<file path="src/rtl/seq_squarer_pkg.sv">
// Shared types and a reference square function for the sequential squarer.
package seq_squarer_pkg;

    // Controller states: waiting for an operand, accumulating partial
    // products one bit per clock, and holding a finished result.
    typedef enum logic [1:0] {
        IDLE = 2'd0,
        CALC = 2'd1,
        DONE = 2'd2
    } sq_state_t;

    // Reference square of the low 'width' bits of 'value'. With is_signed
    // set, the operand is two's complement and its magnitude is squared, so
    // the result is always the non-negative square in 2*width bits.
    function automatic logic [63:0] sq_ref(input logic [31:0] value,
                                           input int width,
                                           input bit is_signed);
        logic [63:0] lim;
        logic [63:0] m;
        lim = 64'd1 << width;
        m   = {32'd0, value} & (lim - 64'd1);
        if (is_signed && (((m >> (width - 1)) & 64'd1) != 64'd0)) begin
            m = lim - m;
        end
        return m * m;
    endfunction

endpackage

</file>
<file path="src/rtl/seq_squarer_abs_unit.sv">
// Magnitude stage on the operand capture path: conditionally negates a
// two's-complement operand so the datapath only ever squares an unsigned
// value. The most negative operand wraps onto its own bit pattern, which
// read as unsigned is exactly its magnitude.
module sq_abs_unit #(
    parameter int WIDTH  = 8,
    parameter int SIGNED = 0
) (
    input  logic [WIDTH-1:0] a,
    output logic [WIDTH-1:0] mag
);

    localparam bit IS_SIGNED = (SIGNED != 0);

    logic neg;

    // Negate only when the operand is signed and its sign bit is set.
    always_comb begin
        neg = IS_SIGNED & a[WIDTH-1];
        mag = neg ? (~a + 1'b1) : a;
    end

endmodule

</file>
<file path="src/rtl/seq_squarer.sv">
// Multi-cycle squarer: p = a*a using a radix-2 shift-add datapath that
// consumes one operand bit per clock. One 2*WIDTH adder is shared by all
// bit positions, so latency grows with WIDTH while the datapath does not.
//
// Handshake: a transfer happens on a rising clock edge where both valid and
// ready are high. The producer holds in_valid and a stable until that edge;
// in_ready does not wait for in_valid. The block holds out_valid and p
// stable until the consumer's out_ready completes the transfer.
module seq_squarer (
    clk,
    rst,
    in_valid,
    in_ready,
    a,
    out_valid,
    out_ready,
    p
);
    import seq_squarer_pkg::*;

    parameter int WIDTH  = 8;
    parameter int SIGNED = 0;

    localparam int CNT_W = $clog2(WIDTH) + 1;
    localparam int PW    = 2 * WIDTH;
    localparam logic [CNT_W-1:0] LAST = CNT_W'(WIDTH - 1);

    input  logic             clk;
    input  logic             rst;
    input  logic             in_valid;
    output logic             in_ready;
    input  logic [WIDTH-1:0] a;
    output logic             out_valid;
    input  logic             out_ready;
    output logic [PW-1:0]    p;

    sq_state_t         state;
    logic [WIDTH-1:0]  mag;
    logic [WIDTH-1:0]  mag_in;
    logic [PW-1:0]     acc;
    logic [CNT_W-1:0]  cnt;

    logic              take;
    logic [WIDTH-1:0]  mag_sh;
    logic              bit_now;
    logic [PW-1:0]     addend;
    logic [PW-1:0]     acc_sum;

    // Magnitude of the incoming operand, captured only on the handshake.
    sq_abs_unit #(
        .WIDTH  (WIDTH),
        .SIGNED (SIGNED)
    ) u_abs (
        .a   (a),
        .mag (mag_in)
    );

    // Ready when idle, or when the held result leaves this same cycle so a
    // new operand can follow it without a bubble.
    always_comb begin
        in_ready = (state == IDLE) | ((state == DONE) & out_ready);
        take     = in_valid & in_ready;
    end

    // Partial product for the current bit: the magnitude shifted to the bit
    // position, added only when that multiplier bit is set.
    always_comb begin
        mag_sh  = mag >> cnt;
        bit_now = mag_sh[0];
        addend  = {{WIDTH{1'b0}}, mag} << cnt;
        acc_sum = bit_now ? (acc + addend) : acc;
    end

    // Controller and datapath registers; the result is registered on the
    // last accumulation step so p is stable for the whole DONE phase.
    always_ff @(posedge clk or posedge rst) begin
        if (rst) begin
            state     <= IDLE;
            mag       <= '0;
            acc       <= '0;
            cnt       <= '0;
            p         <= '0;
            out_valid <= 1'b0;
        end else begin
            case (state)
                IDLE: begin
                    if (take) begin
                        mag   <= mag_in;
                        acc   <= '0;
                        cnt   <= '0;
                        state <= CALC;
                    end
                end
                CALC: begin
                    acc <= acc_sum;
                    cnt <= cnt + 1'b1;
                    if (cnt == LAST) begin
                        p         <= acc_sum;
                        out_valid <= 1'b1;
                        state     <= DONE;
                    end
                end
                DONE: begin
                    if (out_ready) begin
                        out_valid <= 1'b0;
                        if (in_valid) begin
                            mag   <= mag_in;
                            acc   <= '0;
                            cnt   <= '0;
                            state <= CALC;
                        end else begin
                            state <= IDLE;
                        end
                    end
                end
                default: begin
                    state     <= IDLE;
                    out_valid <= 1'b0;
                end
            endcase
        end
    end

endmodule

</file>
<file path="config.mk">
export PLATFORM = asap7
export DESIGN_NAME = seq_squarer
export DESIGN_NICKNAME = d
export VERILOG_FILES = /design/src/rtl/seq_squarer_pkg.sv /design/src/rtl/seq_squarer_abs_unit.sv /design/src/rtl/seq_squarer.sv
export SDC_FILE = /design/constraint.sdc
export NUM_CORES = 1
export LEC_CHECK = 0
export BUFFER_PORTS_ARGS = -buffer_cell BUFx2_ASAP7_75t_R
export CORE_MARGIN = 1
export CORE_UTILIZATION = 62
export CORNER = BC
export DETAILED_ROUTE_END_ITERATION = 12
export GPL_TIMING_DRIVEN = 0
export PLACE_DENSITY = 0.83
export SYNTH_ARGS = -nofsm -noshare
export SYNTH_HDL_FRONTEND = slang
export SYNTH_SLANG_ARGS = --single-unit
</file>
<file path="constraint.sdc">
# times in ps, capacitances in fF
create_clock -name clk -period 425 [get_ports clk]
set_input_delay 42.5 -clock clk [delete_from_list [all_inputs] [get_ports clk]]
set_output_delay 42.5 -clock clk [all_outputs]
set_load 5 [all_outputs]
</file>
<file path="asap7_excerpts/config.mk">
# Some lines of asap7/config.mk
# A value set with ?= is a default, which the design's own settings replace.
export DONT_USE_CELLS          = *x1p*_ASAP7* *xp*_ASAP7*
export DONT_USE_CELLS          += SDF* ICG*
export IO_PLACER_H             ?= M4
export IO_PLACER_V             ?= M5
export MIN_ROUTING_LAYER       ?= M2
export MIN_CLK_ROUTING_LAYER   ?= M4
export MAX_ROUTING_LAYER       ?= M7
</file>
<file path="asap7_excerpts/tech.lef">
# Some lines of asap7/lef/asap7_tech_1x_201209.lef
LAYER M1
  TYPE ROUTING ;
  DIRECTION VERTICAL ;
  PITCH 0.036 ;
  WIDTH 0.018 ;
END M1
LAYER M2
  TYPE ROUTING ;
  DIRECTION HORIZONTAL ;
  WIDTH 0.018 ;
  PITCH 0.045 0.036 ;
END M2
LAYER M3
  TYPE ROUTING ;
  DIRECTION VERTICAL ;
  PITCH 0.036 ;
  WIDTH 0.018 ;
END M3
LAYER M4
  TYPE ROUTING ;
  DIRECTION HORIZONTAL ;
  PITCH 0.048 ;
  WIDTH 0.024 ;
END M4
LAYER M5
  TYPE ROUTING ;
  DIRECTION VERTICAL ;
  PITCH 0.048 ;
  WIDTH 0.024 ;
END M5
LAYER M6
  TYPE ROUTING ;
  DIRECTION HORIZONTAL ;
  PITCH 0.064 ;
  WIDTH 0.032 ;
END M6
LAYER M7
  TYPE ROUTING ;
  DIRECTION VERTICAL ;
  PITCH 0.064 ;
  WIDTH 0.032 ;
  TYPE ROUTING ;
  DIRECTION VERTICAL ;
END M7
# Some lines of asap7/lef/asap7sc7p5t_28_R_1x_220121a.lef
SITE asap7sc7p5t
  CLASS CORE ;
  SIZE 0.054 BY 0.270 ;
END asap7sc7p5t
</file>
<file path="asap7_excerpts/setRC.tcl">
# Some lines of asap7/setRC.tcl
# kohm/um and fF/um, for estimates until the routed wires are extracted.
set_layer_rc -layer M2 -resistance 4.62311E-02 -capacitance 1.84542E-01
set_layer_rc -layer M3 -resistance 3.63251E-02 -capacitance 1.53955E-01
set_layer_rc -layer M4 -resistance 2.03083E-02 -capacitance 1.89434E-01
set_layer_rc -layer M5 -resistance 1.93005E-02 -capacitance 1.71593E-01
set_layer_rc -layer M6 -resistance 1.18619E-02 -capacitance 1.76146E-01
set_layer_rc -layer M7 -resistance 1.25311E-02 -capacitance 1.47030E-01
set_wire_rc -signal -resistance 3.23151E-02 -capacitance 1.73323E-01
set_wire_rc -clock -resistance 5.13971E-02 -capacitance 1.44549E-01
</file>
<file path="asap7_excerpts/cells.lib">
/* Excerpt of the cell library that the flow read, with its values unchanged. Cells: for some kinds
   of gate, the type with the most instances after synthesis of the first run. It also covers part
   of the worst setup path after layout of the first run. Some of that path's arcs have their delay
   table, with only the index points near the path's slews and loads. Further tables are examples,
   with their first few index points only. Units and nominal conditions, the same in each file, are
   given once. Other cells, attributes and tables are omitted. */
/* asap7/lib/NLDM/asap7sc7p5t_AO_RVT_FF_nldm_211120.lib.gz */
library (asap7sc7p5t_AO_RVT_FF_nldm_211120) {
  delay_model : table_lookup;
  capacitive_load_unit (1,ff);
  leakage_power_unit : "1pW";
  time_unit : "1ps";
  voltage_unit : "1V";
  nom_temperature : 0;
  nom_voltage : 0.77;
  operating_conditions (PVT_0P77V_0C) {
    process : 1;
    temperature : 0;
    voltage : 0.77;
  }
  lu_table_template (delay_template_7x7_x1) {
    variable_1 : input_net_transition;
    variable_2 : total_output_net_capacitance;
  }
  cell (AO21x1_ASAP7_75t_R) {
    area : 0.08748;
    leakage_power () {
      value : 82.0151;
    }
    pin (Y) {
      direction : output;
      function : "(A1 * A2) + (B)";
    }
    pin (A1) {
      direction : input;
      capacitance : 0.620008;
    }
    pin (A2) {
      direction : input;
      capacitance : 0.634173;
    }
    pin (B) {
      direction : input;
      capacitance : 0.634463;
    }
  }
  cell (AOI21x1_ASAP7_75t_R) {
    area : 0.11664;
    pin (Y) {
      direction : output;
      function : "(!A1 * !B) + (!A2 * !B)";
      timing () {
        related_pin : "A1";
        timing_sense : negative_unate;
        timing_type : combinational;
        cell_fall (delay_template_7x7_x1) {
          index_1 ("10, 20");
          index_2 ("2.88, 5.76, 11.52");
          values ( \
            "12.1756, 17.986, 29.4438", \
            "15.1407, 21.0177, 32.4802" \
          );
        }
      }
    }
    pin (A1) {
      direction : input;
      capacitance : 1.23979;
    }
    pin (A2) {
      direction : input;
      capacitance : 1.08977;
    }
    pin (B) {
      direction : input;
      capacitance : 1.24162;
    }
  }
}
/* asap7/lib/NLDM/asap7sc7p5t_INVBUF_RVT_FF_nldm_220122.lib.gz */
library (asap7sc7p5t_INVBUF_RVT_FF_nldm_211120) {
  lu_table_template (delay_template_7x7_x1) {
    variable_1 : input_net_transition;
    variable_2 : total_output_net_capacitance;
  }
  cell (BUFx3_ASAP7_75t_R) {
    area : 0.08748;
    pin (Y) {
      direction : output;
      function : "A";
      timing () {
        related_pin : "A";
        timing_sense : positive_unate;
        timing_type : combinational;
        cell_fall (delay_template_7x7_x1) {
          index_1 ("20, 40");
          index_2 ("2.88, 5.76, 11.52");
          values ( \
            "18.4813, 21.196, 26.0084", \
            "23.1935, 26.0286, 30.9357" \
          );
        }
      }
    }
    pin (A) {
      direction : input;
      capacitance : 0.693513;
    }
  }
  cell (INVx1_ASAP7_75t_R) {
    area : 0.04374;
    leakage_power () {
      value : 32.6162;
    }
    pin (Y) {
      direction : output;
      function : "!A";
    }
    pin (A) {
      direction : input;
      capacitance : 0.683716;
    }
  }
}
/* asap7/lib/NLDM/asap7sc7p5t_SIMPLE_RVT_FF_nldm_211120.lib.gz */
library (asap7sc7p5t_SIMPLE_RVT_FF_nldm_250407) {
  lu_table_template (delay_template_7x7) {
    variable_1 : input_net_transition;
    variable_2 : total_output_net_capacitance;
  }
  cell (AND2x2_ASAP7_75t_R) {
    area : 0.08748;
    cell_leakage_power : 91.3895;
    leakage_power () {
      value : 91.3895;
    }
    pin (Y) {
      direction : output;
      function : "(A * B)";
    }
    pin (A) {
      direction : input;
      capacitance : 0.565527;
    }
    pin (B) {
      direction : input;
      capacitance : 0.577011;
    }
  }
  cell (NAND2x1_ASAP7_75t_R) {
    area : 0.08748;
    cell_leakage_power : 73.0228;
    leakage_power () {
      value : 73.0228;
    }
    pin (Y) {
      direction : output;
      function : "(!A) + (!B)";
    }
    pin (A) {
      direction : input;
      capacitance : 1.07898;
    }
    pin (B) {
      direction : input;
      capacitance : 1.08055;
    }
  }
  cell (OR4x1_ASAP7_75t_R) {
    area : 0.10206;
    pin (Y) {
      direction : output;
      function : "(A) + (B) + (C) + (D)";
      timing () {
        related_pin : "D";
        timing_sense : positive_unate;
        timing_type : combinational;
        cell_fall (delay_template_7x7) {
          index_1 ("10, 20");
          index_2 ("1.44, 2.88, 5.76");
          values ( \
            "29.148, 33.85, 41.7729", \
            "30.6621, 35.3639, 43.2724" \
          );
        }
      }
    }
    pin (A) {
      direction : input;
      capacitance : 0.65693;
    }
    pin (B) {
      direction : input;
      capacitance : 0.613645;
    }
    pin (C) {
      direction : input;
      capacitance : 0.612334;
    }
    pin (D) {
      direction : input;
      capacitance : 0.630443;
    }
  }
}
/* asap7/lib/NLDM/asap7sc7p5t_SEQ_RVT_FF_nldm_220123.lib */
library (asap7sc7p5t_SEQ_RVT_FF_nldm_220123) {
  lu_table_template (delay_template_7x7) {
    variable_1 : input_net_transition;
    variable_2 : total_output_net_capacitance;
  }
  power_lut_template (passive_power_template_7x1) {
    variable_1 : input_transition_time;
  }
  cell (DFFASRHQNx1_ASAP7_75t_R) {
    area : 0.37908;
    leakage_power () {
      value : 190.671;
    }
    pin (QN) {
      direction : output;
      function : "IQN";
      timing () {
        related_pin : "CLK";
        timing_sense : non_unate;
        timing_type : rising_edge;
        cell_rise (delay_template_7x7) {
          index_1 ("20, 40");
          index_2 ("2.88, 5.76, 11.52");
          values ( \
            "50.5411, 60.2201, 76.7139", \
            "54.4694, 64.1477, 80.6348" \
          );
        }
      }
    }
    pin (CLK) {
      direction : input;
      capacitance : 0.503152;
      internal_power () {
        when : "(!D * !RESETN * !SETN * !QN)";
        rise_power (passive_power_template_7x1) {
          index_1 ("5, 10, 20");
          values ( \
            "0.3345, 0.32966, 0.324972" \
          );
        }
      }
    }
    pin (D) {
      direction : input;
      capacitance : 0.623429;
    }
    pin (RESETN) {
      direction : input;
      capacitance : 0.802909;
    }
    pin (SETN) {
      direction : input;
      capacitance : 1.16446;
    }
    ff (IQN,IQNN) {
      clear : "!SETN";
      clocked_on : "CLK";
      next_state : "!D";
      preset : "!RESETN";
    }
  }
}
</file>
The excerpt's cells in the synthesized netlist of the first run
{"cell": "DFFASRHQNx1", "count": 47, "area_um2": 17.817}
{"cell": "AND2x2", "count": 45, "area_um2": 3.937}
{"cell": "INVx1", "count": 43, "area_um2": 1.881}
{"cell": "AO21x1", "count": 42, "area_um2": 3.674}
{"cell": "NAND2x1", "count": 24, "area_um2": 2.100}
{"cell": "AOI21x1", "count": 16, "area_um2": 1.866}
{"cell": "OR4x1", "count": 5, "area_um2": 0.510}
{"cell": "BUFx3", "count": 4, "area_um2": 0.350}
{"cell": "types not in the excerpt (35)", "count": 259, "area_um2": 30.239}
{"cell": "total", "count": 485, "area_um2": 62.373}

Worst setup path after layout of the first run, arc by arc
Loads are pin plus wire capacitance. Wire resistance can move a delay away from a plain table lookup.
{"block": "layout_launch", "kind": "flip-flop to flip-flop", "launch_clk_at_ps": 43.4}
{"cell": "DFFASRHQNx1", "arc": "CLK->QN", "edge_in_out": "rise->rise", "wire_delay_in_ps": 0.0, "input_slew_ps": 35.2, "load_fF": 4.09, "arc_delay_ps": 57.5, "out_arrival_ps": 100.9}
{"cell": "INVx2", "arc": "A->Y", "edge_in_out": "rise->fall", "wire_delay_in_ps": 0.2, "input_slew_ps": 35.4, "load_fF": 8.28, "arc_delay_ps": 19.9, "out_arrival_ps": 121.1}
{"cell": "BUFx3", "arc": "A->Y", "edge_in_out": "fall->fall", "wire_delay_in_ps": 2.4, "input_slew_ps": 30.9, "load_fF": 9.11, "arc_delay_ps": 25.9, "out_arrival_ps": 149.4}
{"cell": "OR5x1", "arc": "A->Y", "edge_in_out": "fall->fall", "wire_delay_in_ps": 1.7, "input_slew_ps": 20.9, "load_fF": 2.20, "arc_delay_ps": 34.3, "out_arrival_ps": 185.4}
{"cell": "AOI22x1", "arc": "A2->Y", "edge_in_out": "fall->rise", "wire_delay_in_ps": 0.3, "input_slew_ps": 19.8, "load_fF": 2.58, "arc_delay_ps": 17.7, "out_arrival_ps": 203.3}
{"cell": "MAJx2", "arc": "B->Y", "edge_in_out": "rise->rise", "wire_delay_in_ps": 0.2, "input_slew_ps": 28.1, "load_fF": 2.59, "arc_delay_ps": 26.3, "out_arrival_ps": 229.8}
{"cell": "AO31x2", "arc": "A2->Y", "edge_in_out": "rise->rise", "wire_delay_in_ps": 0.3, "input_slew_ps": 13.0, "load_fF": 4.97, "arc_delay_ps": 22.6, "out_arrival_ps": 252.7}
{"cell": "MAJx2", "arc": "C->Y", "edge_in_out": "rise->rise", "wire_delay_in_ps": 1.1, "input_slew_ps": 21.3, "load_fF": 4.22, "arc_delay_ps": 24.6, "out_arrival_ps": 278.4}
{"cell": "AOI21x1", "arc": "A1->Y", "edge_in_out": "rise->fall", "wire_delay_in_ps": 1.0, "input_slew_ps": 18.4, "load_fF": 7.11, "arc_delay_ps": 22.7, "out_arrival_ps": 302.1}
{"cell": "AO221x1", "arc": "B1->Y", "edge_in_out": "fall->fall", "wire_delay_in_ps": 1.3, "input_slew_ps": 38.3, "load_fF": 0.90, "arc_delay_ps": 27.7, "out_arrival_ps": 331.1}
{"cell": "OR4x1", "arc": "D->Y", "edge_in_out": "fall->fall", "wire_delay_in_ps": 0.1, "input_slew_ps": 10.1, "load_fF": 3.06, "arc_delay_ps": 34.1, "out_arrival_ps": 365.3}
{"cell": "AOI21x1", "arc": "A2->Y", "edge_in_out": "fall->rise", "wire_delay_in_ps": 0.7, "input_slew_ps": 22.5, "load_fF": 0.72, "arc_delay_ps": 10.9, "out_arrival_ps": 376.9}
{"block": "layout_capture", "arrival_ps": 376.9, "required_ps": 456.0, "slack_ps": 79.1}

==> out/metrics.yaml, run 1 <==
sta:
  period_share_pct: 81.4
  tightest_slew_ps: 99.7
  max_freq_mhz: 2890
  rsz0062_at_grt: "no"
  finClkSkew_ps: 5.56
  finalSetupViolCount: 0
  hold_violations: 0
  finalSetupTns_ps: 0
  period_minus_slack_ps: 346
  maxSlewHeadroom_pct: 68.8
  finalMaxSlewViolations: 0
  whs_ps: 4.99
clocking:
  ctsHoldBuffers: 0
  insertion_delay_ps: 44
  numCtsBuffers: 5
  clk_path_buf_depth: 2
  cts_resized: 0
  cts_setup_buffers: 0
  htree_num_levels: 2
  cts_tree: "built"
  cts.sinks: 47
  clk_pin_slew_ps: 37
  cts-root-buf: "BUFx2"
worst_setup_path:
  crit_type: "reg -> reg"
  startpoint_type: "flip-flop"
  crit_required_ps: 456
  critPathMaxFanout: 10
  cp.arrival_ps: 377
  cp-end-kind: "flip-flop"
detailed_routing:
  drt-pass1-iter-count: 4
  drt_iter0_drc: 133
  wl_per_cell_um: 2.14
  antenna_left: 0
  drc: 0
  vias_per_cell: 7.76
  routed_wirelength_um: 1370
  vias: 4980
floorplan:
  die_x_um: 12.0
  ios: 30
  std_cell_rows: 36
  initial_core_util_pct: 64.2
  dieArea_um2: 145
  die_h_um: 12.0
  core_um2: 97.1
logic_synthesis:
  synthArstFlopShare_pct: 100
  synth_flop_cell: "DFFASRHQNx1"
  synth_area_per_cell_um2: 0.129
  synth.distinct_cells: 43
  synth_seq_area_share_pct: 28.6
  synthCells: 485
  yosys_warnings: 1
  ys_ff_latch: 47
  syn_area_um2: 62.4
final_layout:
  antenna_cells: 0
  syn2layout_area_growth_pct: 12.1
  final_layout_size_suffix_gt1_share_pct: 38.4
  fin_nets: 581
  final_common_cell: "BUFx2"
  layout_common_cells: "55 x BUFx2, 47 x DFFASRHQNx1, 47 x TIEHIx1"
global_routing:
  grt_overflow: 0
  grt_pass1_wl_um: 2180
  grt_use_total_pct: 11.3
  grt_pass1_vias: 4442
  grt_max_degree: 48
run:
  cap_violations: 0
placed_design:
  place_congestion: 0.601
  hpwl_um: 1060
  io_buffers: 29
run_status:
  outcome: "complete, no violations"
hold_path:
  hp-class: "in -> async"
==> per-stage QoR <==
step                std cells  cell area [um2]  setup WS [ps]  utilization [%]
floorplan                 531             64.4            117                -
global placement          632             68.6           95.2             70.6
detailed placement        632             68.6           90.4             70.6
CTS                       640             69.4           85.2             71.4
global route              642             69.9           71.5             72.0
finish                    642             69.9           79.1             72.0
==> worst max-delay path: stages (launching register included) <==
cell	delay, ps
DFFASRHQNx1	57
INVx2	20
BUFx3	26
OR5x1	34
AOI22x1	18
MAJx2	26
AO31x2	23
MAJx2	25
AOI21x1	23
AO221x1	28
OR4x1	34
AOI21x1	11
==> logic make-up after synthesis <==
group                    share of synthesized area (%)
AND/OR/NAND/NOR                                   25.1
XOR/XNOR                                          8.30
adder cells (fa/ha/maj)                           1.68
buffers and inverters                             6.83
AO/OA/AOI/OAI                                     29.4
flip-flops                                        28.6
other                                           0.0701
==> cell usage after synthesis (15+ instances only) <==
library cell	instances	area [um2]
DFFASRHQNx1	47	17.8
AO21x1	42	3.67
OR3x1	22	1.92
NAND2x1	24	2.10
NOR2x1	17	1.49
BUFx2	21	1.53
OA21x2	22	2.25
OA211x2	17	1.98
AOI21x1	16	1.87
XNOR2x2	21	3.37
OR2x2	15	1.31
AND3x1	28	2.45
INVx1	43	1.88
AND2x2	45	3.94
==> metal layers <==
metal  vias up  track usage [%]  wire [um]
M7           -                0          0
M6           0                0          0
M1        1836                -          -
M5           0             1.74         23
M3         363             25.0        713
M4          28             1.57        146
M2        2753             26.2        488
==> area by class of cell <==
class	count	area (um2)
multi-input combinational	364	40.3
fill	521	27.2
sequential	47	17.8
timing repair buffer	31	2.64
buffer	28	2.26
tap	72	2.10
tie	47	2.06
inverter	45	2.00
clock buffer	6	0.598
clock inverter	2	0.175
==> state kept, by name, indices dropped and copies added (netlist names) <==
register and cells:
out_valid 1, p 16, acc 16, state 2, cnt 4, mag 8
==> worst paths after layout <==
| check | from | endpoint | slack (ps) | depth (start not counted) |
|---|---|---|---|---|
| setup / recovery | cnt[0] | p[14] | 79 | 11 |
| hold / removal | rst | p[14] | 5 | 2 |
| setup reg to reg | cnt[0] | p[14] | 79 | 11 |
| hold reg to reg | p[0] | p[0] | 39 | 1 |
| max in group asynchronous | rst | acc[5] | 365 | 3 |
| min in group clk | a[5] | mag[5] | 8 | 3 |
Power of run 1 is not shown: default switching activity piles up to over one toggle a cycle in this logic, so the estimate is an artifact.
==> run 2: changes to the inputs <==
==> constraint.sdc (replaced) <==
# times in ps, capacitances in fF
create_clock -name clk -period 355 [get_ports clk]
set_input_delay 35.5 -clock clk [delete_from_list [all_inputs] [get_ports clk]]
set_output_delay 35.5 -clock clk [all_outputs]
set_load 5 [all_outputs]
==> out/metrics.yaml, run 2 (same netlist as run 1, synthesis figures left out) <==
floorplan:
  die_x_um: 12.0
  std_cell_rows: 36
  core_um2: 97.1
  dieArea_um2: 145
  initial_core_util_pct: 64.2
  die_h_um: 12.0
  ios: 30
sta:
  rsz0062_at_grt: "no"
  finalMaxSlewViolations: 0
  period_share_pct: 96.6
  finalSetupViolCount: 0
  period_minus_slack_ps: 343
  finalSetupTns_ps: 0
  tightest_slew_ps: 99.7
  hold_violations: 0
  finClkSkew_ps: 5.28
  maxSlewHeadroom_pct: 68.9
  max_freq_mhz: 2910
clocking:
  clk_path_buf_depth: 2
  cts.sinks: 47
  numCtsBuffers: 5
  cts_tree: "built"
  insertion_delay_ps: 43
  clk_pin_slew_ps: 34
  cts_setup_buffers: 0
  htree_num_levels: 2
  cts-root-buf: "BUFx2"
detailed_routing:
  vias_per_cell: 7.71
  antenna_left: 0
  dr_wl_m3_um: 714
  drt-pass1-iter-count: 4
  drt_iter0_drc: 170
  vias: 4970
  drc: 0
  routed_wirelength_um: 1370
  wl_per_cell_um: 2.12
  wl_m2_um: 480
  m4_length_um: 151
final_layout:
  fin_nets: 584
  final_cells: 645
  final_common_cell: "BUFx2"
  layout_common_cells: "58 x BUFx2, 47 x DFFASRHQNx1, 47 x TIEHIx1"
  final_layout_size_suffix_gt1_share_pct: 38.7
  syn2layout_area_growth_pct: 12.4
  final_core_util_pct: 72.2
  antenna_cells: 0
  largestRegisters: "acc x16, p x16, mag x8"
worst_setup_path:
  cp.arrival_ps: 374
  critPathMaxFanout: 10
  crit_required_ps: 386
  startpoint_type: "flip-flop"
  crit_type: "reg -> reg"
  cp-end-kind: "flip-flop"
global_routing:
  grt_overflow: 0
  top_usage_layer: "M2"
  grt_pass1_vias: 4442
  m3_usage_pct: 25.0
  grt_util_m2_pct: 26.2
  grt_max_degree: 48
  grt_use_total_pct: 11.3
  use_m4_pct: 1.57
  grt_pass1_wl_um: 2180
run:
  cap_violations: 0
placed_design:
  hpwl_um: 1060
  place_inst: 632
  io_buffers: 29
  place_congestion: 0.601
run_status:
  outcome: "complete, no violations"
hold_path:
  hp-class: "in -> reg"
==> run 2: area by class of cell <==
cell class                      count  area, um2
Timing Repair Buffer               34       2.86
Clock inverter                      2      0.175
Multi-Input combinational cell    364       40.3
Clock buffer                        6      0.598
Inverter                           45       2.00
Buffer                             28       2.26
Tie cell                           47       2.06
Tap cell                           72       2.10
Sequential cell                    47       17.8
Fill cell                         521       27.0
==> run 2: path summary, 6_finish.rpt <==
check	cells after the start	to	from	slack (ps)
worst max-delay path	11	p[14]	cnt[0]	12
worst min-delay path	2	mag[7]	a[7]	4
worst max register to register	11	p[14]	cnt[0]	12
worst min register to register	1	p[0]	p[0]	39
max in group asynchronous	4	acc[5]	rst	290
min in group asynchronous	3	p[14]	rst	11
==> run 2: timing repair <==
action,CTS,global route
gates resized for setup,0,0
endpoints found under the hold margin,0,6
hold buffers,0,3
==> run 2: per-stage QoR <==
stage / hold slack (ps) / worst slack, ps / cell area (um2)
after floorplan: 36.9 / 46.6 / 64.4
after global placement: 37.8 / 25.2 / 68.6
after detailed placement: 38.0 / 20.4 / 68.6
after CTS: 0.258 / 15.2 / 69.4
after global routing: 1.04 / 1.52 / 70.1
final: 4.05 / 11.9 / 70.1
==> run 2: critical path, cell delays in order (launching register included) <==
cell         delay, ps
DFFASRHQNx1         57
INVx2               20
BUFx3               26
OR5x1               34
AOI22x1             17
MAJx2               26
AO31x2              23
MAJx2               25
AOI21x1             23
AO221x1             27
OR4x1               34
AOI21x1             11
==> run 2: per-layer routing <==
layer	up-vias	share of wire, %
M1	1841	-
M3	384	52
M7	-	0
M6	0	0
M4	33	11
M5	0	1.8
M2	2712	35
Power of run 2 is left out for the same reason.
